### src/rtl/mdu_seq_if.sv
// Operand, handshake and HI/LO result bundle between the pipeline and the
// iterative multiply/divide sequencer.
interface mdu_seq_if #(
  parameter int WIDTH = 32
);
  logic             start;
  logic [1:0]       op;
  logic [WIDTH-1:0] a;
  logic [WIDTH-1:0] b;
  logic             wr_hi;
  logic             wr_lo;
  logic [WIDTH-1:0] wdata;
  logic             busy;
  logic             done;
  logic [WIDTH-1:0] hi;
  logic [WIDTH-1:0] lo;

  modport master (
    output start, op, a, b, wr_hi, wr_lo, wdata,
    input  busy, done, hi, lo
  );

  modport slave (
    input  start, op, a, b, wr_hi, wr_lo, wdata,
    output busy, done, hi, lo
  );
endinterface

### src/rtl/mdu_seq.sv
// Iterative MULTU/MULT/DIVU/DIV engine: one bit per cycle on operand
// magnitudes, sign fix-up in a final cycle, owns the HI/LO registers.
module mdu_seq #(
  parameter int WIDTH = 32
) (
  input  logic     clk,
  input  logic     rst_n,
  mdu_seq_if.slave bus
);
  localparam int CW = $clog2(WIDTH);

  typedef enum logic [1:0] {IDLE, CALC, FIX} state_t;

  state_t             state_reg, state_next;
  logic [CW-1:0]      cnt_reg;
  logic [2*WIDTH-1:0] acc_reg;
  logic [WIDTH:0]     rem_reg;
  logic [WIDTH-1:0]   d_reg, a_raw_reg, hi_reg, lo_reg;
  logic               is_div_reg, neg_reg, rem_neg_reg, bzero_reg, done_reg;

  logic [WIDTH-1:0]   a_mag, b_mag;
  logic [WIDTH:0]     mul_sum, div_shift, div_diff;
  logic [2*WIDTH-1:0] mul_next, prod;
  logic               div_ok;
  logic [WIDTH-1:0]   quot, rem, fix_hi, fix_lo;

  assign bus.busy = (state_reg != IDLE);
  assign bus.done = done_reg;
  assign bus.hi   = hi_reg;
  assign bus.lo   = lo_reg;

  always_comb begin
    a_mag = bus.a;
    b_mag = bus.b;
    if (bus.op[0] && bus.a[WIDTH-1]) a_mag = -bus.a;
    if (bus.op[0] && bus.b[WIDTH-1]) b_mag = -bus.b;
  end

  // Multiply: multiplier sits in the low half and shifts out as the product
  // grows into the high half. Divide: dividend bits shift out of the low half
  // into the remainder while quotient bits shift in behind them.
  always_comb begin
    mul_sum   = {1'b0, acc_reg[2*WIDTH-1:WIDTH]} + {1'b0, d_reg};
    mul_next  = acc_reg[0] ? {mul_sum, acc_reg[WIDTH-1:1]}
                           : {1'b0, acc_reg[2*WIDTH-1:1]};
    div_shift = {rem_reg[WIDTH-1:0], acc_reg[WIDTH-1]};
    div_diff  = div_shift - {1'b0, d_reg};
    div_ok    = ~div_diff[WIDTH];
  end

  always_comb begin
    prod   = neg_reg ? -acc_reg : acc_reg;
    quot   = neg_reg ? -acc_reg[WIDTH-1:0] : acc_reg[WIDTH-1:0];
    rem    = rem_neg_reg ? -rem_reg[WIDTH-1:0] : rem_reg[WIDTH-1:0];
    fix_hi = prod[2*WIDTH-1:WIDTH];
    fix_lo = prod[WIDTH-1:0];
    if (is_div_reg) begin
      // Divide by zero reports the raw dividend, not a sign-corrected one.
      fix_hi = bzero_reg ? a_raw_reg : rem;
      fix_lo = bzero_reg ? '1 : quot;
    end
  end

  always_comb begin
    state_next = state_reg;
    case (state_reg)
      IDLE:    if (bus.start) state_next = CALC;
      CALC:    if (cnt_reg == CW'(WIDTH-1)) state_next = FIX;
      FIX:     state_next = IDLE;
      default: state_next = IDLE;
    endcase
  end

  always_ff @(posedge clk or negedge rst_n) begin
    if (!rst_n) begin
      state_reg   <= IDLE;
      cnt_reg     <= '0;
      acc_reg     <= '0;
      rem_reg     <= '0;
      d_reg       <= '0;
      a_raw_reg   <= '0;
      hi_reg      <= '0;
      lo_reg      <= '0;
      is_div_reg  <= 1'b0;
      neg_reg     <= 1'b0;
      rem_neg_reg <= 1'b0;
      bzero_reg   <= 1'b0;
      done_reg    <= 1'b0;
    end else begin
      state_reg <= state_next;
      done_reg  <= (state_reg == FIX);
      case (state_reg)
        IDLE: begin
          if (bus.start) begin
            cnt_reg     <= '0;
            rem_reg     <= '0;
            is_div_reg  <= bus.op[1];
            neg_reg     <= bus.op[0] & (bus.a[WIDTH-1] ^ bus.b[WIDTH-1]);
            rem_neg_reg <= bus.op[0] & bus.a[WIDTH-1];
            bzero_reg   <= (bus.b == '0);
            a_raw_reg   <= bus.a;
            d_reg       <= bus.op[1] ? b_mag : a_mag;
            acc_reg     <= {{WIDTH{1'b0}}, (bus.op[1] ? a_mag : b_mag)};
          end else begin
            if (bus.wr_hi) hi_reg <= bus.wdata;
            if (bus.wr_lo) lo_reg <= bus.wdata;
          end
        end
        CALC: begin
          cnt_reg <= cnt_reg + 1'b1;
          if (is_div_reg) begin
            rem_reg            <= div_ok ? div_diff : div_shift;
            acc_reg[WIDTH-1:0] <= {acc_reg[WIDTH-2:0], div_ok};
          end else begin
            acc_reg <= mul_next;
          end
        end
        FIX: begin
          hi_reg <= fix_hi;
          lo_reg <= fix_lo;
        end
        default: ;
      endcase
    end
  end
endmodule

### src/flat_wrapper.sv
// flat-port wrapper written by rule: the top's interface ports become plain ports
module mdu_seq_flat 
#(
  parameter int WIDTH = 32
)
  (clk, rst_n, bus_start, bus_op, bus_a, bus_b, bus_wr_hi, bus_wr_lo, bus_wdata, bus_busy, bus_done, bus_hi, bus_lo);
  mdu_seq_if #(.WIDTH(WIDTH)) bus_i ();
  input  logic clk;
  input  logic rst_n;
  input wire logic [$bits(bus_i.start)-1:0] bus_start;
  input wire logic [$bits(bus_i.op)-1:0] bus_op;
  input wire logic [$bits(bus_i.a)-1:0] bus_a;
  input wire logic [$bits(bus_i.b)-1:0] bus_b;
  input wire logic [$bits(bus_i.wr_hi)-1:0] bus_wr_hi;
  input wire logic [$bits(bus_i.wr_lo)-1:0] bus_wr_lo;
  input wire logic [$bits(bus_i.wdata)-1:0] bus_wdata;
  output wire logic [$bits(bus_i.busy)-1:0] bus_busy;
  output wire logic [$bits(bus_i.done)-1:0] bus_done;
  output wire logic [$bits(bus_i.hi)-1:0] bus_hi;
  output wire logic [$bits(bus_i.lo)-1:0] bus_lo;
  assign bus_i.start = bus_start;
  assign bus_i.op = bus_op;
  assign bus_i.a = bus_a;
  assign bus_i.b = bus_b;
  assign bus_i.wr_hi = bus_wr_hi;
  assign bus_i.wr_lo = bus_wr_lo;
  assign bus_i.wdata = bus_wdata;
  assign bus_busy = bus_i.busy;
  assign bus_done = bus_i.done;
  assign bus_hi = bus_i.hi;
  assign bus_lo = bus_i.lo;
  mdu_seq #(.WIDTH(WIDTH)) u_core (.clk(clk), .rst_n(rst_n), .bus(bus_i));
endmodule
### config.mk
export PLATFORM = ihp-sg13g2
export DESIGN_NAME = mdu_seq_flat
export DESIGN_NICKNAME = d
export VERILOG_FILES = /design/src/rtl/mdu_seq_if.sv /design/src/rtl/mdu_seq.sv /design/src/flat_wrapper.sv
export SDC_FILE = /design/constraint.sdc
export NUM_CORES = 1
export LEC_CHECK = 0
export BUFFER_PORTS_ARGS = -buffer_cell sg13g2_buf_2
export CAP_MARGIN = 25
export CORE_UTILIZATION = 57
export CTS_BUF_LIST = sg13g2_buf_8
export CTS_CLUSTER_DIAMETER = 30
export DETAILED_ROUTE_END_ITERATION = 8
export PLACE_DENSITY_LB_ADDON = 0.2
export SETUP_SLACK_MARGIN = 0.02
export SLEW_MARGIN = 20
export SYNTH_ARGS = -nofsm -noshare
export SYNTH_HDL_FRONTEND = slang
export SYNTH_SLANG_ARGS = --single-unit
### constraint.sdc
create_clock -name clk -period 2.45 [get_ports clk]
set_input_delay 0.245 -clock clk [delete_from_list [all_inputs] [get_ports clk]]
set_output_delay 0.245 -clock clk [all_outputs]
set_load 0.005 [all_outputs]
### ihp-sg13g2_excerpts/config.mk
# Excerpt of ihp-sg13g2/config.mk
# The design's config.mk overrides what is set with ?=.
export DONT_USE_CELLS += \
sg13g2_lgcp_1 \
sg13g2_sighold \
sg13g2_slgcp_1 \
sg13g2_dfrbp_2
export CORE_MARGIN ?= 17.5
export PLACE_DENSITY ?= 0.65
export MIN_ROUTING_LAYER    ?= Metal2
export MAX_ROUTING_LAYER    ?= Metal5
### ihp-sg13g2_excerpts/tech.lef
# Excerpt of ihp-sg13g2/lef/sg13g2_tech.lef
LAYER Metal1
  TYPE ROUTING ;
  DIRECTION HORIZONTAL ;
  PITCH 0.42 ;
  WIDTH 0.16 ;
END Metal1
LAYER Metal2
  TYPE ROUTING ;
  DIRECTION VERTICAL ;
  PITCH 0.48 ;
  WIDTH 0.20 ;
END Metal2
LAYER Metal3
  TYPE ROUTING ;
  DIRECTION HORIZONTAL ;
  PITCH 0.42 ;
  WIDTH 0.20 ;
END Metal3
LAYER Metal4
  TYPE ROUTING ;
  DIRECTION VERTICAL ;
  PITCH 0.48 ;
  WIDTH 0.20 ;
END Metal4
LAYER Metal5
  TYPE ROUTING ;
  DIRECTION HORIZONTAL ;
  PITCH 0.42 ;
  WIDTH 0.20 ;
END Metal5
# Excerpt of ihp-sg13g2/lef/sg13g2_stdcell.lef
SITE CoreSite
  CLASS CORE ;
  SIZE 0.48 BY 3.78 ;
END CoreSite
### ihp-sg13g2_excerpts/setRC.tcl
# Excerpt of ihp-sg13g2/setRC.tcl
# Resistance in kohm and capacitance in pF, per um of wire. Final timing uses extracted values instead.
set_layer_rc -layer Metal2 -resistance 2.53519E-03 -capacitance 1.69121E-04
set_layer_rc -layer Metal3 -resistance 1.54329E-03 -capacitance 1.82832E-04
set_layer_rc -layer Metal4 -resistance 6.31424E-04 -capacitance 1.66454E-04
set_layer_rc -layer Metal5 -resistance 6.84051E-04 -capacitance 8.57431E-05
set_wire_rc -signal -resistance 2.07259E-03 -capacitance 1.73072E-04
set_wire_rc -clock -resistance 2.48603E-03 -capacitance 1.44812E-04
### ihp-sg13g2_excerpts/cells.lib
/* Parts of the Liberty data used for synthesis and timing (excerpt, values as in the source).
   Cells: for some kinds of gate, the type with the most total area after synthesis (run 1). Some
   cells of the worst setup path after synthesis (run 1) are included. Delay tables are given for
   some arcs of that path. Further tables are examples, with their first few index points only.
   Other cells, attributes and tables are omitted. */
/* ihp-sg13g2/lib/sg13g2_stdcell_typ_1p20V_25C.lib */
library (sg13g2_stdcell_typ_1p20V_25C) {
  delay_model : table_lookup;
  capacitive_load_unit (1,pf);
  leakage_power_unit : "1pW";
  time_unit : "1ns";
  voltage_unit : "1V";
  nom_temperature : 25;
  nom_voltage : 1.2;
  operating_conditions (sg13g2_stdcell_typ_1p20V_25C) {
    process : 1;
    temperature : 25;
    voltage : 1.2;
  }
  lu_table_template (TIMING_DELAY_7x7ds1) {
    variable_1 : input_net_transition;
    variable_2 : total_output_net_capacitance;
  }
  power_lut_template (passive_POWER_7x1ds1) {
    variable_1 : input_transition_time;
  }
  cell (sg13g2_buf_2) {
    area : 9.072;
    pin (X) {
      direction : "output";
      function : "A";
      max_capacitance : 0.6;
      timing () {
        related_pin : "A";
        timing_sense : positive_unate;
        timing_type : combinational;
        cell_fall (TIMING_DELAY_7x7ds1) {
          index_1 ("0.0186, 0.0966, 0.174, 0.3294, 0.6408, 1.263, 2.5074");
          index_2 ("0.001, 0.0468, 0.078, 0.1296, 0.216, 0.36, 0.6");
          values ( \
            "0.0610477, 0.122568, 0.157706, 0.215185, 0.311077, 0.470558, 0.736255", \
            "0.0973287, 0.160149, 0.195372, 0.252816, 0.348678, 0.508213, 0.773823", \
            "0.121182, 0.185907, 0.221283, 0.278717, 0.374545, 0.533945, 0.799671", \
            "0.154834, 0.224317, 0.259635, 0.317004, 0.4127, 0.572011, 0.837483", \
            "0.200369, 0.278554, 0.314848, 0.371552, 0.466412, 0.625818, 0.890958", \
            "0.25536, 0.348347, 0.386094, 0.442896, 0.537948, 0.696205, 0.961124", \
            "0.323575, 0.436744, 0.478766, 0.539276, 0.635419, 0.794093, 1.05872" \
          );
        }
      }
    }
    pin (A) {
      direction : "input";
      capacitance : 0.00261926;
      rise_capacitance : 0.002663;
      fall_capacitance : 0.00257552;
    }
  }
  cell (sg13g2_dfrbpq_1) {
    area : 48.9888;
    cell_leakage_power : 510.516;
    pin (Q) {
      direction : "output";
      function : "IQ";
      max_capacitance : 0.3;
    }
    pin (CLK) {
      direction : "input";
      capacitance : 0.00276968;
      rise_capacitance : 0.00296935;
      fall_capacitance : 0.00253673;
      internal_power () {
        rise_power (passive_POWER_7x1ds1) {
          index_1 ("0.0186, 0.0966");
          values ( \
            "0.0110468, 0.0106605" \
          );
        }
      }
    }
    pin (D) {
      direction : "input";
      capacitance : 0.00141962;
      rise_capacitance : 0.00140953;
      fall_capacitance : 0.00142972;
    }
    pin (RESET_B) {
      direction : "input";
      capacitance : 0.00508666;
      rise_capacitance : 0.00509659;
      fall_capacitance : 0.00507838;
    }
    ff (IQ,IQN) {
      clear : "RESET_B'";
      clocked_on : "CLK";
      next_state : "D";
    }
  }
  cell (sg13g2_nand2_1) {
    area : 7.2576;
    cell_leakage_power : 81.2456;
    pin (Y) {
      direction : "output";
      function : "!(A*B)";
      max_capacitance : 0.3;
    }
    pin (A) {
      direction : "input";
      capacitance : 0.00288593;
      rise_capacitance : 0.00292764;
      fall_capacitance : 0.00284422;
    }
    pin (B) {
      direction : "input";
      capacitance : 0.00297812;
      rise_capacitance : 0.00309603;
      fall_capacitance : 0.0028602;
    }
  }
  cell (sg13g2_nor3_2) {
    area : 16.3296;
    pin (Y) {
      direction : "output";
      function : "!(A+B+C)";
      max_capacitance : 0.6;
      timing () {
        related_pin : "C";
        timing_sense : negative_unate;
        timing_type : combinational;
        cell_rise (TIMING_DELAY_7x7ds1) {
          index_1 ("0.0186, 0.0966, 0.174, 0.3294, 0.6408, 1.263, 2.5074");
          index_2 ("0.001, 0.0468, 0.078, 0.1296, 0.216, 0.36, 0.6");
          values ( \
            "0.0462979, 0.253526, 0.390759, 0.617562, 0.997037, 1.62928, 2.68308", \
            "0.0695274, 0.282839, 0.420789, 0.648393, 1.02916, 1.66096, 2.71514", \
            "0.0837911, 0.313448, 0.451341, 0.678827, 1.05892, 1.69223, 2.74592", \
            "0.103388, 0.372808, 0.514885, 0.74282, 1.1224, 1.75539, 2.80949", \
            "0.131708, 0.469908, 0.631673, 0.872589, 1.25616, 1.88833, 2.94145", \
            "0.171893, 0.606864, 0.806901, 1.08925, 1.50625, 2.1514, 3.20189", \
            "0.229713, 0.794729, 1.05377, 1.40776, 1.91268, 2.63493, 3.73142" \
          );
        }
      }
    }
    pin (A) {
      direction : "input";
      capacitance : 0.00575969;
      rise_capacitance : 0.00569391;
      fall_capacitance : 0.00582547;
    }
    pin (B) {
      direction : "input";
      capacitance : 0.0057518;
      rise_capacitance : 0.00575015;
      fall_capacitance : 0.00575344;
    }
    pin (C) {
      direction : "input";
      capacitance : 0.00557185;
      rise_capacitance : 0.00574315;
      fall_capacitance : 0.00540054;
    }
  }
  cell (sg13g2_o21ai_1) {
    area : 9.072;
    cell_leakage_power : 126.64;
    pin (Y) {
      direction : "output";
      function : "!((A1+A2)*B1)";
      max_capacitance : 0.3;
    }
    pin (A1) {
      direction : "input";
      capacitance : 0.00337155;
      rise_capacitance : 0.00346418;
      fall_capacitance : 0.00327892;
    }
    pin (A2) {
      direction : "input";
      capacitance : 0.0033406;
      rise_capacitance : 0.00352754;
      fall_capacitance : 0.00315366;
    }
    pin (B1) {
      direction : "input";
      capacitance : 0.00320963;
      rise_capacitance : 0.00329962;
      fall_capacitance : 0.00311964;
    }
  }
  cell (sg13g2_or4_1) {
    area : 14.5152;
    pin (X) {
      direction : "output";
      function : "(A+B+C+D)";
      max_capacitance : 0.3;
      timing () {
        related_pin : "B";
        timing_sense : positive_unate;
        timing_type : combinational;
        cell_fall (TIMING_DELAY_7x7ds1) {
          index_1 ("0.0186, 0.0966, 0.174, 0.3294, 0.6408, 1.263, 2.5074");
          index_2 ("0.001, 0.0234, 0.039, 0.0648, 0.108, 0.18, 0.3");
          values ( \
            "0.181325, 0.268258, 0.309495, 0.371542, 0.469797, 0.630878, 0.897487", \
            "0.207851, 0.294941, 0.336359, 0.39829, 0.496781, 0.65741, 0.924235", \
            "0.227657, 0.315357, 0.35701, 0.419156, 0.517663, 0.678368, 0.945088", \
            "0.258387, 0.349032, 0.391333, 0.45422, 0.553224, 0.714335, 0.981001", \
            "0.302247, 0.398725, 0.442148, 0.507058, 0.606433, 0.768389, 1.03559", \
            "0.357029, 0.466293, 0.512459, 0.57855, 0.680087, 0.842298, 1.10993", \
            "0.432133, 0.563084, 0.615348, 0.686853, 0.790873, 0.955316, 1.22272" \
          );
        }
      }
    }
    pin (A) {
      direction : "input";
      capacitance : 0.00258785;
      rise_capacitance : 0.00260102;
      fall_capacitance : 0.00257468;
    }
    pin (B) {
      direction : "input";
      capacitance : 0.00249715;
      rise_capacitance : 0.00253225;
      fall_capacitance : 0.00246206;
    }
    pin (C) {
      direction : "input";
      capacitance : 0.00246439;
      rise_capacitance : 0.00251537;
      fall_capacitance : 0.00241342;
    }
    pin (D) {
      direction : "input";
      capacitance : 0.00238229;
      rise_capacitance : 0.00248657;
      fall_capacitance : 0.00227801;
    }
  }
  cell (sg13g2_xnor2_1) {
    area : 14.5152;
    cell_leakage_power : 194.767;
    pin (Y) {
      direction : "output";
      function : "!(A^B)";
      max_capacitance : 0.3;
    }
    pin (A) {
      direction : "input";
      capacitance : 0.00562179;
      rise_capacitance : 0.00565498;
      fall_capacitance : 0.0055886;
    }
    pin (B) {
      direction : "input";
      capacitance : 0.00508831;
      rise_capacitance : 0.00510961;
      fall_capacitance : 0.00506701;
    }
  }
}
# --- Word level (Yosys, flattened, before mapping) ---
# Index checks and enable logic that the tools add are counted.
word_totals:
  regBits: 236
  inputBits: 103
  out_inout_bits: 66
  word_cells: 81
op_classes:
  n_addsub: 8
  eq_ne: 10
  muxes: 31
  bitwise: 4
  reduce_logical: 14
op_table:
  columns: ["op", "n"]
  rows:
  - ["two-way mux 32 bit", 19]
  - ["two-way mux 64 bit", 3]
  - ["case mux 32 bit (2 select lines)", 3]
  - ["negator 32 bit", 4]
  - ["case mux 64 bit (2 select lines)", 1]
  - ["negator 64 bit", 1]
  - ["adder 32 x 32 -> 33 bit", 1]
  - ["subtractor 33 x 32 -> 33 bit", 1]
  - ["zero test 32 bit", 1]
  - ["AND reduction 3 bit", 4]
  - ["!= test 2 bit, second input constant", 5]
  - ["case mux 5 bit (2 select lines)", 1]
  - ["AND reduction 2 bit", 3]
  - ["nonzero test 2 bit", 3]
  - ["adder 5 x 1 -> 5 bit, second input constant", 1]
  - ["equality test 5 bit, second input constant", 1]
  - ["two-way mux 5 bit", 1]
  - ["two-way mux 2 bit", 2]
  - ["!= test 2 x 1 -> 1 bit, second input constant", 2]
  - ["case mux 2 bit (2 select lines)", 1]
  - ["AND 1 bit", 2]
  - ["equality test 2 x 1 -> 1 bit, second input constant", 1]
  - ["equality test 2 bit, second input constant", 1]
  - ["logical AND 1 bit", 2]
  - ["3 further kinds", 3]

# --- Depth between registers and ports, before layout ---
# Gate-level depths: netlist (run 1).
logic_depth:
  word_depth: 5
  ltp_mapped: 18
  depth_no_buf: 13

# --- Least setup slack after synthesis (run 1) ---
# Ideal clock, no wire load.
synth_timing:
  path_type: "reg-to-reg"
  startpoint: "register u_core.acc_reg[3]"
  endpoint: "register u_core.hi_reg[15], in the netlist u_core.bus.hi[15]"
  t_arrival_ps: 2183
  path_slack_ps: 128
  stages_incl_launch_ff: 19
  period_less_slack_ps: 2322
  path_cell_list: "dfrbpq_1 > buf_2 > or4_1 > buf_1 > or4_1 > buf_2 > or4_1 > nor4_2 > nand3_1 > buf_4 > nand2b_1 > buf_2 > nor3_2 > nand2_1 > or3_1 > buf_2 > o21ai_1 > xor2_1 > a221oi_1"
synth_between:
  elab_chain_cells: 4
synth_rtl:
  columns: ["item", "line_no", "source"]
  rows:
  - ["start, declared", "mdu_seq.sv:16", "logic [2*WIDTH-1:0] acc_reg;"]
  - ["start signal, assigned", "mdu_seq.sv:103", "acc_reg <= {{WIDTH{1'b0}}, (bus.op[1] ? a_mag : b_mag)};"]
  - ["start signal, assigned by index", "mdu_seq.sv:113", "acc_reg[WIDTH-1:0] <= {acc_reg[WIDTH-2:0], div_ok};"]
  - ["start signal, assigned", "mdu_seq.sv:115", "acc_reg <= mul_next;"]
  - ["negator 64 bit", "mdu_seq.sv:52", "prod = neg_reg ? -acc_reg : acc_reg;"]
  - ["two-way mux 64 bit", "mdu_seq.sv:52", null]
  - ["two-way mux 32 bit", "mdu_seq.sv:57", "if (is_div_reg) begin"]
  - ["case mux 32 bit (2 select lines)", "mdu_seq.sv:92", "case (state_reg)"]
  - ["end signal, assigned", "mdu_seq.sv:105", "if (bus.wr_hi) hi_reg <= bus.wdata;"]
  - ["end signal, assigned", "mdu_seq.sv:119", "hi_reg <= fix_hi;"]
  - ["end, declared", "mdu_seq.sv:18", "logic [WIDTH-1:0] d_reg, a_raw_reg, hi_reg, lo_reg;"]
# Every way passes these cells.
# A chain may end at the register's enable or synchronous reset.

# --- Final worst setup path (run 1) ---
layout_timing:
  startpoint: "register u_core.d_reg[0]"
  endpoint: "register u_core.rem_reg[24]"
layout_between:
  elab_chain_cells: 4
layout_rtl:
  columns: ["item", "line_no", "source"]
  rows:
  - ["start, declared", "mdu_seq.sv:18", null]
  - ["start signal, assigned", "mdu_seq.sv:102", "d_reg <= bus.op[1] ? b_mag : a_mag;"]
  - ["subtractor 33 x 32 -> 33 bit", "mdu_seq.sv:47", "div_diff = div_shift - {1'b0, d_reg};"]
  - ["two-way mux 32 bit", "mdu_seq.sv:112", "rem_reg <= div_ok ? div_diff : div_shift;"]
  - ["two-way mux 32 bit", "mdu_seq.sv:111", "if (is_div_reg) begin"]
  - ["case mux 32 bit (2 select lines)", "mdu_seq.sv:92", null]
  - ["end signal, assigned", "mdu_seq.sv:112", null]
  - ["end, declared", "mdu_seq.sv:17", "logic [WIDTH:0] rem_reg;"]
# Every way passes these cells. The select of a mux whose other input is x is not followed.

# --- The excerpt's cells in the synthesized netlist (run 1) ---
synth_cell_usage:
  columns: ["lib_cell", "n", "total_area_um2"]
  rows:
  - ["dfrbpq_1", 236, 11561.4]
  - ["o21ai_1", 295, 2676.2]
  - ["nand2_1", 331, 2402.3]
  - ["xnor2_1", 154, 2235.3]
  - ["or4_1", 27, 391.9]
  - ["buf_2", 43, 390.1]
  - ["nor3_2", 5, 81.6]
  - ["other types (28)", 1436, 14113.2]
  - ["all cells", 2527, 33852.0]

# --- Slew, load and delay along the worst setup path after synthesis (run 1) ---
# Ideal clock, no wire load.
synth_launch:
  path_type: "reg-to-reg"
  launch_clk_at_ns: 0.0000
synth_arcs:
  columns: ["lib_cell", "arc", "edges", "input_transition_ns", "fanout", "load_cap_pF", "cell_delay_ns", "t_out_ns"]
  rows:
  - ["dfrbpq_1", "CLK->Q", "rise->fall", 0.0000, 1, 0.0026, 0.1492, 0.1492]
  - ["buf_2", "A->X", "fall->fall", 0.0190, 5, 0.0168, 0.0824, 0.2316]
  - ["or4_1", "B->X", "fall->fall", 0.0385, 1, 0.0022, 0.1929, 0.4245]
  - ["buf_1", "A->X", "fall->fall", 0.0397, 4, 0.0110, 0.0863, 0.5107]
  - ["or4_1", "B->X", "fall->fall", 0.0439, 1, 0.0026, 0.1960, 0.7068]
  - ["buf_2", "A->X", "fall->fall", 0.0408, 4, 0.0107, 0.0845, 0.7913]
  - ["or4_1", "C->X", "fall->fall", 0.0305, 3, 0.0104, 0.2068, 0.9980]
  - ["nor4_2", "D->Y", "fall->rise", 0.0659, 3, 0.0090, 0.1259, 1.1240]
  - ["nand3_1", "A->Y", "rise->fall", 0.1412, 1, 0.0036, 0.0968, 1.2208]
  - ["buf_4", "A->X", "fall->fall", 0.0746, 7, 0.0198, 0.1025, 1.3232]
  - ["nand2b_1", "A_N->Y", "fall->fall", 0.0318, 1, 0.0026, 0.0748, 1.3981]
  - ["buf_2", "A->X", "fall->fall", 0.0464, 6, 0.0200, 0.0998, 1.4978]
  - ["nor3_2", "C->Y", "fall->rise", 0.0440, 3, 0.0093, 0.0917, 1.5896]
  - ["nand2_1", "B->Y", "rise->fall", 0.0992, 3, 0.0083, 0.0948, 1.6844]
  - ["or3_1", "C->X", "fall->fall", 0.0807, 1, 0.0026, 0.1408, 1.8251]
  - ["buf_2", "A->X", "fall->fall", 0.0335, 3, 0.0092, 0.0790, 1.9041]
  - ["o21ai_1", "A2->Y", "fall->rise", 0.0280, 1, 0.0052, 0.0919, 1.9960]
  - ["xor2_1", "B->X", "rise->fall", 0.0935, 1, 0.0029, 0.0765, 2.0725]
  - ["a221oi_1", "B1->Y", "fall->rise", 0.0517, 1, 0.0014, 0.1104, 2.1829]
synth_path_end:
  t_arrival_ns: 2.1829
  required_time_ns: 2.3110
  path_slack_ns: 0.1281

==> impl_metrics.env, run 1 <==
export IMPL_status="complete, but fails checks"
export IMPL_violations="fanout limit"
export IMPL_cts_buffers_inserted=86
export IMPL_crit_chain="nor2b_2 > a221oi_1 > o21ai_1 > buf_2 > a21oi_2 > o21ai_1 > nand3_1 > a221oi_1 > or4_1 > a221oi_1 > or3_1 > buf_8 > buf_8 > buf_1 > a21oi_1 > or3_1"
export IMPL_routabilityCongestion=0.604
export IMPL_cap_viol_max_count=0
export IMPL_yosys_cell_types_count=35
export IMPL_nets=2918
export IMPL_drt_iter0_drc=1917
export IMPL_synth_cells=2527
export IMPL_cts_tree="built"
export IMPL_cp_required_ns=2.66
export IMPL_diodes=0
export IMPL_path_clk_slew_ns=0.03
export IMPL_hpwlAfterDp_mm=76.4
export IMPL_syn_area_mm2=0.0339
export IMPL_min_path_type="input pin to register"
export IMPL_core_mm2=0.0589
export IMPL_final_cells=2873
export IMPL_dpl_worst_slack_ns=0.0188
export IMPL_cts_hold_buf=0
export IMPL_largest_reg_flops=64
export IMPL_vias_per_cell=6.75
export IMPL_finalHoldViolCount=0
export IMPL_synthFlopType="dfrbpq_1"
export IMPL_p_leak_nw=1500
export IMPL_grt_ovfl_total=0
export IMPL_cp_slowest_stage_delay_ns=0.28
export IMPL_crit_slowest_cell="a221oi_1"
export IMPL_dp_cells=2700
export IMPL_fmax_mhz=414
export IMPL_relSlewSlack=0.851
export IMPL_synth_nets=2630
export IMPL_numPortBuffers=168
export IMPL_synth_seq_cells=236
export IMPL_post_route_period_util=0.986
export IMPL_yosys_warnings=1
export IMPL_vias=19398
export IMPL_ant_nets=0
export IMPL_rsz0062_at_grt="true"
export IMPL_powerDensity_mw_per_mm2=640
export IMPL_cts_buffer_depth=3
export IMPL_gr_usage_all_layers=0.151
export IMPL_synthMuxAreaShare=0.0343
export IMPL_synth_compound_area_frac=0.188
export IMPL_crit_type="register to register"
export IMPL_grt_pass1_wl_mm=134
export IMPL_synth_xor_area_share=0.108
export IMPL_min_period_ns=2.42
export IMPL_fill_cells=3071
export IMPL_cp_max_fo=8
export IMPL_wire_per_inst_um=32.2
export IMPL_clock_latency_ns=0.34
export IMPL_clock_root_buffer="buf_8"
export IMPL_initial_core_util=0.575
export IMPL_dieWidth_um=279
export IMPL_rows=64
export IMPL_tap_cells=0
export IMPL_drive_above_1_share=0.129
export IMPL_arrival_ns=2.63
export IMPL_antenna_found_initial=0
export IMPL_wirelength_mm=92.5
export IMPL_mostFrequentLayoutCell="buf_1"
export IMPL_grt_pass1_vias=18050
export IMPL_setup_ws_ns=0.0341
export IMPL_ioPinCount=169
export IMPL_crit_path_end_kind="register"
export IMPL_cts_sinks=236
export IMPL_drv_fanout=1
export IMPL_grt_max_degree=17
export IMPL_yosys_area_share_simple=0.235
export IMPL_fin_skew_ns=0.0130
export IMPL_htree_num_levels=4
export IMPL_area_growth_pct=13.5
export IMPL_drv_slew=0
export IMPL_chipHeight_um=279
export IMPL_crit_top_cell="a221oi_1"
export IMPL_drtPass1Iterations=5
export IMPL_worstMarginPinSlew_ns=0.374
export IMPL_syn_area_per_cell_um2=13.4
export IMPL_drc=0
export IMPL_finalSetupViolCount=0
export IMPL_peakVddDrop_mv=15.1
export IMPL_synth_comb_area_leader="simple AND/OR/NAND/NOR gates"
export IMPL_cp_start_kind="register"
export IMPL_ys_seq_area_frac=0.342
export IMPL_die_area_mm2=0.0777
export IMPL_layout_common_cells="334 x buf_1, 329 x nand2_1, 295 x o21ai_1"
## synth_stat cells (27+ instances only)
cell type	instances	area share
nand2_1	331	0.071
o21ai_1	295	0.079
buf_1	271	0.058
dfrbpq_1	236	0.34
a21oi_1	172	0.046
nor2_1	166	0.036
xnor2_1	154	0.066
inv_1	115	0.018
xor2_1	97	0.042
a221oi_1	68	0.029
nand2b_1	65	0.017
mux2_1	64	0.034
a21o_1	59	0.022
nor3_1	58	0.016
buf_2	43	0.012
nand3_1	43	0.012
and2_1	40	0.011
or2_1	35	0.0094
nor2b_1	32	0.0086
a22oi_1	28	0.0090
or3_1	28	0.011
or4_1	27	0.012
## power by group
| part | switching [mW] | total, mW | internal (mW) |
|---|---|---|---|
| Clock | 1.55 | 4.76 | 3.21 |
| Sequential | 1.33 | 9.06 | 7.73 |
| Combinational | 6.17 | 10.8 | 4.61 |
## cell families (layout without fill, tap and decap cells)
logic type                after synthesis  in the layout
AOI/OAI and AO/OA                     627            627
xor gates and xnor gates              251            251
buffers and inverters                 441            787
DFF                                   236            236
muxes                                  64             64
and+or+nand+nor                       908            908
## worst max-delay path, delay by kind of cell (launching register included)
family                 cells  cell delay (ns)
AOI/OAI and AO/OA          7             0.95
and+or+nand+nor            5             0.76
buffers and inverters      4             0.38
DFF                        1             0.22
## worst paths after layout
check / start / endpoint / slack [ns] / cells past startpoint
setup / recovery: u_core.d_reg[0] / u_core.rem_reg[24] / 0.03 / 16
min in group asynchronous: rst_n / u_core.acc_reg[21] / 0.15 / 1
max in group asynchronous: rst_n / u_core.acc_reg[51] / 1.51 / 4
hold reg to reg: u_core.a_raw_reg[25] / u_core.a_raw_reg[25] / 0.29 / 2
hold / removal: bus_a[20] / u_core.a_raw_reg[20] / 0.13 / 2
setup reg to reg: u_core.d_reg[0] / u_core.rem_reg[24] / 0.03 / 16
## metrics by stage
| step | power [mW] | cell area, µm² | util | hold slack, ns | setup TNS (ns) |
|---|---|---|---|---|---|
| floorplan | 15.9 | 33900 | - | 0.260 | 0 |
| global placement | 19.0 | 35300 | 0.600 | 0.274 | 0 |
| detailed placement | 19.3 | 35300 | 0.600 | 0.282 | 0 |
| CTS | 24.0 | 38100 | 0.647 | 0.106 | 0 |
| global route | 25.8 | 38400 | 0.653 | 0.0906 | -0.270 |
| finish | 24.6 | 38400 | 0.653 | 0.133 | 0 |
## layer usage
metal	wire length [µm]	GRT usage
Metal5	115	0
Metal4	6940	0.00960
Metal3	42600	0.252
Metal2	42800	0.354
## final cells by class
cell class                 instances  area, µm²  share of cell area
multi-input combinational       1850      19200               0.500
sequential                       236      11600               0.301
timing repair buffer             525       4240               0.110
clock buffer                     105       2480              0.0644
inverter                         116        635              0.0165
clock inverter                    41        292             0.00760
## repair_timing
action,CTS,global route
endpoints found under the setup margin,7,62
hold endpoints to repair,0,0
setup buffers,1,26
gates resized for setup,0,34
pin swaps,1,36
(Power assumes the default switching activity.)
==> run 2: changes to the inputs <==
--- a/config.mk
+++ b/config.mk
@@ -6,8 +6,9 @@
 export NUM_CORES = 1
 export LEC_CHECK = 0
 export BUFFER_PORTS_ARGS = -buffer_cell sg13g2_buf_2
-export CAP_MARGIN = 25
-export CORE_UTILIZATION = 57
+export CELL_PAD_IN_SITES_DETAIL_PLACEMENT = 0
+export CELL_PAD_IN_SITES_GLOBAL_PLACEMENT = 2
+export CORE_UTILIZATION = 36
 export CTS_BUF_LIST = sg13g2_buf_8
 export CTS_CLUSTER_DIAMETER = 30
 export DETAILED_ROUTE_END_ITERATION = 8
==> impl_metrics.env, run 2 (synthesis gave the netlist of run 1 again) <==
export IMPL_status="complete, but fails checks"
export IMPL_violations="fanout limit"
export IMPL_antenna_found_initial=0
export IMPL_drt_iter0_drc=1156
export IMPL_ant_nets=0
export IMPL_ioPinCount=169
export IMPL_tap_cells=0
export IMPL_area_growth_pct=16.6
export IMPL_die_area_mm2=0.117
export IMPL_drc=0
export IMPL_dieWidth_um=342
export IMPL_relSlewSlack=0.823
export IMPL_p_leak_nw=3500
export IMPL_holdPathEnd="u_core.a_raw_reg[21]"
export IMPL_mostFrequentLayoutCell="buf_1"
export IMPL_cp_max_fo=8
export IMPL_p_clk_frac=0.187
export IMPL_cts_buffers_inserted=96
export IMPL_powerDensity_mw_per_mm2=653
export IMPL_peakVddDrop_mv=18.1
export IMPL_drtPass1Iterations=5
export IMPL_post_route_period_util=0.969
export IMPL_reg2reg_depth=17
export IMPL_initial_core_util=0.366
export IMPL_worstMarginPinSlew_ns=0.444
export IMPL_use_metal4=0.00365
export IMPL_crit_path_end_kind="register"
export IMPL_grt_pass1_wl_mm=150
export IMPL_grt_most_used_layer="Metal2"
export IMPL_cts_hold_buf=0
export IMPL_clock_root_buffer="buf_8"
export IMPL_largest_reg_flops=64
export IMPL_min_period_ns=2.37
export IMPL_vias_per_cell=6.38
export IMPL_whs_path_depth=2
export IMPL_wire_per_inst_um=35.5
export IMPL_grt_pass1_vias=18849
export IMPL_grt_ovfl_total=0
export IMPL_cp_start_kind="register"
export IMPL_grtUsagemetal3=0.202
export IMPL_reg2reg_slack_ns=0.08
export IMPL_htree_num_levels=4
export IMPL_power_share_combinational=0.467
export IMPL_layout_common_cells="377 x buf_1, 323 x nand2_1, 295 x o21ai_1"
export IMPL_wirelength_mm=105
export IMPL_diodes=0
export IMPL_core_mm2=0.0926
export IMPL_p_sw_mw=9.46
export IMPL_fill_cells=5969
export IMPL_r2r_end="u_core.rem_reg[18]"
export IMPL_chipHeight_um=342
export IMPL_internal_power_mw=16.3
export IMPL_cp_required_ns=2.68
export IMPL_hold_start="bus_a[21]"
export IMPL_cts_sinks=236
export IMPL_grt_max_degree=17
export IMPL_path_clk_slew_ns=0.03
export IMPL_rsz0062_at_grt="true"
export IMPL_gr_usage_all_layers=0.115
export IMPL_fin_area_mm2=0.0395
export IMPL_min_path_type="input pin to register"
export IMPL_rows=80
export IMPL_finalSetupViolCount=0
export IMPL_swShare=0.367
export IMPL_crit_type="register to register"
export IMPL_r2r_start="u_core.rem_reg[2]"
export IMPL_nets=3015
export IMPL_vias=18892
export IMPL_timing_hold_ws_ns=0.108
export IMPL_clock_latency_ns=0.36
export IMPL_cts_tree="built"
export IMPL_cts_buffer_depth=3
export IMPL_drv_slew=0
export IMPL_drive_above_1_share=0.140
export IMPL_finalHoldViolCount=0
export IMPL_cap_viol_max_count=0
export IMPL_fin_skew_ns=0.0121
export IMPL_grt_use_metal2=0.260
export IMPL_routabilityCongestion=0.556
export IMPL_fmax_mhz=421
export IMPL_arrival_ns=2.61
export IMPL_drv_fanout=1
export IMPL_hpwlAfterDp_mm=88.7
export IMPL_numPortBuffers=168
export IMPL_seqPwrFrac=0.346
export IMPL_post_dp_cell_area_mm2=0.0361
==> run 2: changes by cell type in the layout (fill, tap and decap cells not counted), sizes merged <==
cell,change
buf,+89
==> run 2: how the worst max path moves through the flow <==
| stage | start | endpoint | slack [ns] | cells past startpoint |
|---|---|---|---|---|
| after global placement | bus_a[0] | u_core.d_reg[26] | -0.15 | 14 |
| after CTS | u_core.rem_reg[2] | u_core.rem_reg[19] | 0.03 | 17 |
| after global routing | u_core.rem_reg[2] | u_core.rem_reg[6] | -0.09 | 17 |
| after floorplan | u_core.acc_reg[3] | u_core.bus.hi[15] | 0.13 | 18 |
| final | u_core.rem_reg[2] | u_core.rem_reg[18] | 0.08 | 17 |
| after detailed placement | bus_a[0] | u_core.d_reg[26] | -0.13 | 14 |
==> run 2: power by group through the flow <==
stage | Clock [mW] | Sequential [mW] | Combinational, mW
2_1_floorplan | 0 | 8.01 | 7.93
3_3_place_gp | 0 | 8.92 | 11.2
3_5_place_dp | 0 | 8.94 | 11.2
4_1_cts | 4.80 | 8.91 | 11.3
5_1_grt | 5.04 | 9.10 | 13.2
6_report | 4.83 | 8.92 | 12.0
==> run 2: worst max-delay path, stage by stage (launching register included) <==
cell and delay [ns]:
dfrbpq_2 0.19, buf_8 0.08, nand2b_1 0.10, o21ai_1 0.14
a221oi_1 0.10, o21ai_1 0.05, buf_2 0.12, a21oi_2 0.08
o21ai_1 0.14, nand3_1 0.19, a221oi_1 0.21, or4_1 0.15
a221oi_1 0.05, or3_1 0.22, buf_8 0.12, buf_8 0.09
and4_1 0.08, or3_1 0.13
==> run 2: per-layer routing <==
layer / wire length [µm] / up-vias
Metal4: 3750 / 10
Metal3: 50700 / 468
Metal2: 50600 / 8935
Metal1: - / 9479
Metal5: 119 / -
==> run 2: metrics by stage <==
stage | setup WS, ns | instances | utilization | total power [mW] | setup TNS [ns]
2_1_floorplan | 0.128 | 2527 | - | 15.9 | 0
4_1_cts | 0.0347 | 2936 | 0.420 | 25.1 | 0
3_5_place_dp | -0.134 | 2781 | 0.390 | 20.2 | -0.329
6_report | 0.0758 | 2962 | 0.426 | 25.8 | 0
3_3_place_gp | -0.152 | 2781 | 0.390 | 20.1 | -0.330
5_1_grt | -0.0894 | 2962 | 0.426 | 27.4 | -1.99
==> run 2: area by class of cell <==
class / instances / area [µm²] / area share
repair buffers: 612 / 5250 / 0.133
clock inverters: 41 / 267 / 0.00675
inverters: 116 / 639 / 0.0162
clock buffers: 107 / 2520 / 0.0639
multi-input cells: 1850 / 19200 / 0.487
flip-flops and latches: 236 / 11600 / 0.293
==> run 2: what timing repair did <==
action / 4_1_cts / 5_1_grt
endpoints found under the setup margin: 24 / 52
setup buffers: 7 / 30
pin swaps: 7 / 68
gates resized for setup: 1 / 55
==> run 3: changes to the inputs <==
--- a/config.mk
+++ b/config.mk
@@ -5,6 +5,7 @@
 export SDC_FILE = /design/constraint.sdc
 export NUM_CORES = 1
 export LEC_CHECK = 0
+export ABC_CLOCK_PERIOD_IN_PS = 2450
 export BUFFER_PORTS_ARGS = -buffer_cell sg13g2_buf_2
 export CELL_PAD_IN_SITES_DETAIL_PLACEMENT = 0
 export CELL_PAD_IN_SITES_GLOBAL_PLACEMENT = 2
@@ -12,7 +13,8 @@
 export CTS_BUF_LIST = sg13g2_buf_8
 export CTS_CLUSTER_DIAMETER = 30
 export DETAILED_ROUTE_END_ITERATION = 8
-export PLACE_DENSITY_LB_ADDON = 0.2
+export MAX_ROUTING_LAYER = Metal4
+export PLACE_DENSITY = 0.88
 export SETUP_SLACK_MARGIN = 0.02
 export SLEW_MARGIN = 20
 export SYNTH_ARGS = -nofsm -noshare
==> impl_metrics.env, run 3 (synthesis gave the netlist of run 1 again) <==
export IMPL_diodes=0
export IMPL_hpwlAfterDp_mm=83.5
export IMPL_layout_common_cells="367 x buf_1, 328 x nand2_1, 295 x o21ai_1"
export IMPL_ant_nets=0
export IMPL_internal_power_mw=16.3
export IMPL_cts_hold_buf=0
export IMPL_cp_required_ns=2.69
export IMPL_cts_buffers_inserted=92
export IMPL_relSlewSlack=0.806
export IMPL_antenna_found_initial=0
export IMPL_clock_root_buffer="buf_8"
export IMPL_post_route_period_util=0.999
export IMPL_status="complete, but fails checks"
export IMPL_grt_max_degree=17
export IMPL_dieWidth_um=342
export IMPL_tns_ns=0
export IMPL_gr_usage_all_layers=0.151
export IMPL_initial_core_util=0.366
export IMPL_cts_buffer_depth=3
export IMPL_p_leak_nw=3540
export IMPL_arrival_ns=2.69
export IMPL_grt_pass1_vias=18690
export IMPL_routabilityCongestion=0.676
export IMPL_peakVddDrop_mv=21.2
export IMPL_mostFrequentLayoutCell="buf_1"
export IMPL_crit_type="register to register"
export IMPL_ioPinCount=169
export IMPL_cts_tree="built"
export IMPL_worstSetupStartpoint="u_core.rem_reg[3]"
export IMPL_core_mm2=0.0926
export IMPL_min_period_ns=2.45
export IMPL_tap_cells=0
export IMPL_seqPwrFrac=0.354
export IMPL_fin_skew_ns=0.0148
export IMPL_nets=2977
export IMPL_vias_per_cell=6.62
export IMPL_power_share_combinational=0.462
export IMPL_hold_start="bus_a[7]"
export IMPL_fin_area_mm2=0.0392
export IMPL_swShare=0.370
export IMPL_worstMarginPinSlew_ns=0.488
export IMPL_drv_fanout=1
export IMPL_fill_cells=5860
export IMPL_path_clk_slew_ns=0.03
export IMPL_cap_viol_max_count=0
export IMPL_crit_path_end_kind="register"
export IMPL_cts_sinks=236
export IMPL_grt_pass1_wl_mm=145
export IMPL_vias=19387
export IMPL_powerDensity_mw_per_mm2=659
export IMPL_cp_max_fo=6
export IMPL_numPortBuffers=168
export IMPL_area_growth_pct=15.7
export IMPL_largest_reg_flops=64
export IMPL_drt_iter0_drc=1465
export IMPL_grt_ovfl_total=0
export IMPL_drv_slew=0
export IMPL_min_path_type="input pin to register"
export IMPL_dp_cells=2724
export IMPL_cp_start_kind="register"
export IMPL_htree_num_levels=4
export IMPL_final_cells=2930
export IMPL_drtPass1Iterations=5
export IMPL_drc=0
export IMPL_r2r_start="u_core.rem_reg[3]"
export IMPL_clock_latency_ns=0.36
export IMPL_fmax_mhz=409
export IMPL_p_sw_mw=9.55
export IMPL_rows=80
export IMPL_p_clk_frac=0.185
export IMPL_finalSetupViolCount=0
export IMPL_post_dp_cell_area_mm2=0.0356
export IMPL_drive_above_1_share=0.135
export IMPL_die_area_mm2=0.117
export IMPL_wirelength_mm=101
export IMPL_wire_per_inst_um=34.4
export IMPL_violations="fanout limit"
export IMPL_finalHoldViolCount=0
export IMPL_chipHeight_um=342
export IMPL_rsz0062_at_grt="true"
==> run 3: path summary, 6_finish.rpt <==
path                                         to  slack (ns)  cells after the start
max in group asynchronous       u_core.d_reg[6]        1.39                      4
setup / recovery              u_core.rem_reg[7]       0.003                     26
setup reg to reg              u_core.rem_reg[7]       0.003                     26
hold reg to reg            u_core.a_raw_reg[27]        0.30                      2
hold / removal              u_core.a_raw_reg[7]        0.11                      2
min in group asynchronous     u_core.rem_reg[1]        0.35                      2
==> run 3: worst max-delay path, stage by stage (launching register included) <==
cell and delay [ns]:
dfrbpq_1 0.17, buf_2 0.10, nand2_1 0.06, nand3_1 0.13, buf_1 0.10, buf_1 0.06
buf_1 0.07, buf_1 0.06, buf_1 0.06, buf_1 0.07, buf_1 0.07, buf_1 0.07
buf_1 0.06, buf_1 0.06, buf_1 0.07, buf_1 0.07, buf_1 0.07, buf_1 0.07
buf_1 0.07, buf_1 0.06, buf_1 0.06, or2_1 0.10, a21o_1 0.13, o21ai_1 0.11
xnor2_1 0.13, and4_1 0.18, or3_1 0.08
==> run 3: what timing repair did <==
action                                  CTS  global route
resized for setup                         5            49
endpoints found under the setup margin   29            42
setup buffers                             2            56
pin swaps                                 3            52
==> run 3: power by group through the flow <==
stage               registers (mW)  logic [mW]  clock network [mW]
floorplan                     8.01        7.93                   0
global route                  9.29        12.9                4.96
detailed placement            9.11        10.8                   0
CTS                           9.09        10.9                4.74
finish                        9.13        11.9                4.77
global placement              9.08        10.6                   0
==> run 3: final cells by class <==
type | instances | area, µm² | share of cell area
multi-input cells | 1850 | 19300 | 0.492
flip-flops and latches | 236 | 11600 | 0.296
repair buffers | 578 | 4920 | 0.126
clock buffers | 104 | 2450 | 0.0626
inverters | 116 | 639 | 0.0163
clock inverters | 46 | 310 | 0.00792
==> run 3: per-layer routing <==
metal	wire, µm	vias to the layer above	share of wire	GRT usage
Metal4	6420	0	0.064	0.00701
Metal2	48500	9203	0.48	0.261
Metal3	46000	792	0.46	0.179
Metal5	0	-	0	-
Metal1	-	9392	-	-
==> run 3: stage by stage <==
stage / setup slack, ns / hold WS [ns] / total power [mW] / util
floorplan: 0.128 / 0.260 / 15.9 / -
CTS: 0.0290 / 0.0706 / 24.7 / 0.415
global placement: -0.00174 / 0.278 / 19.7 / 0.384
detailed placement: -0.0838 / 0.289 / 19.9 / 0.384
finish: 0.00262 / 0.112 / 25.8 / 0.423
global route: -0.124 / 0.0671 / 27.2 / 0.423
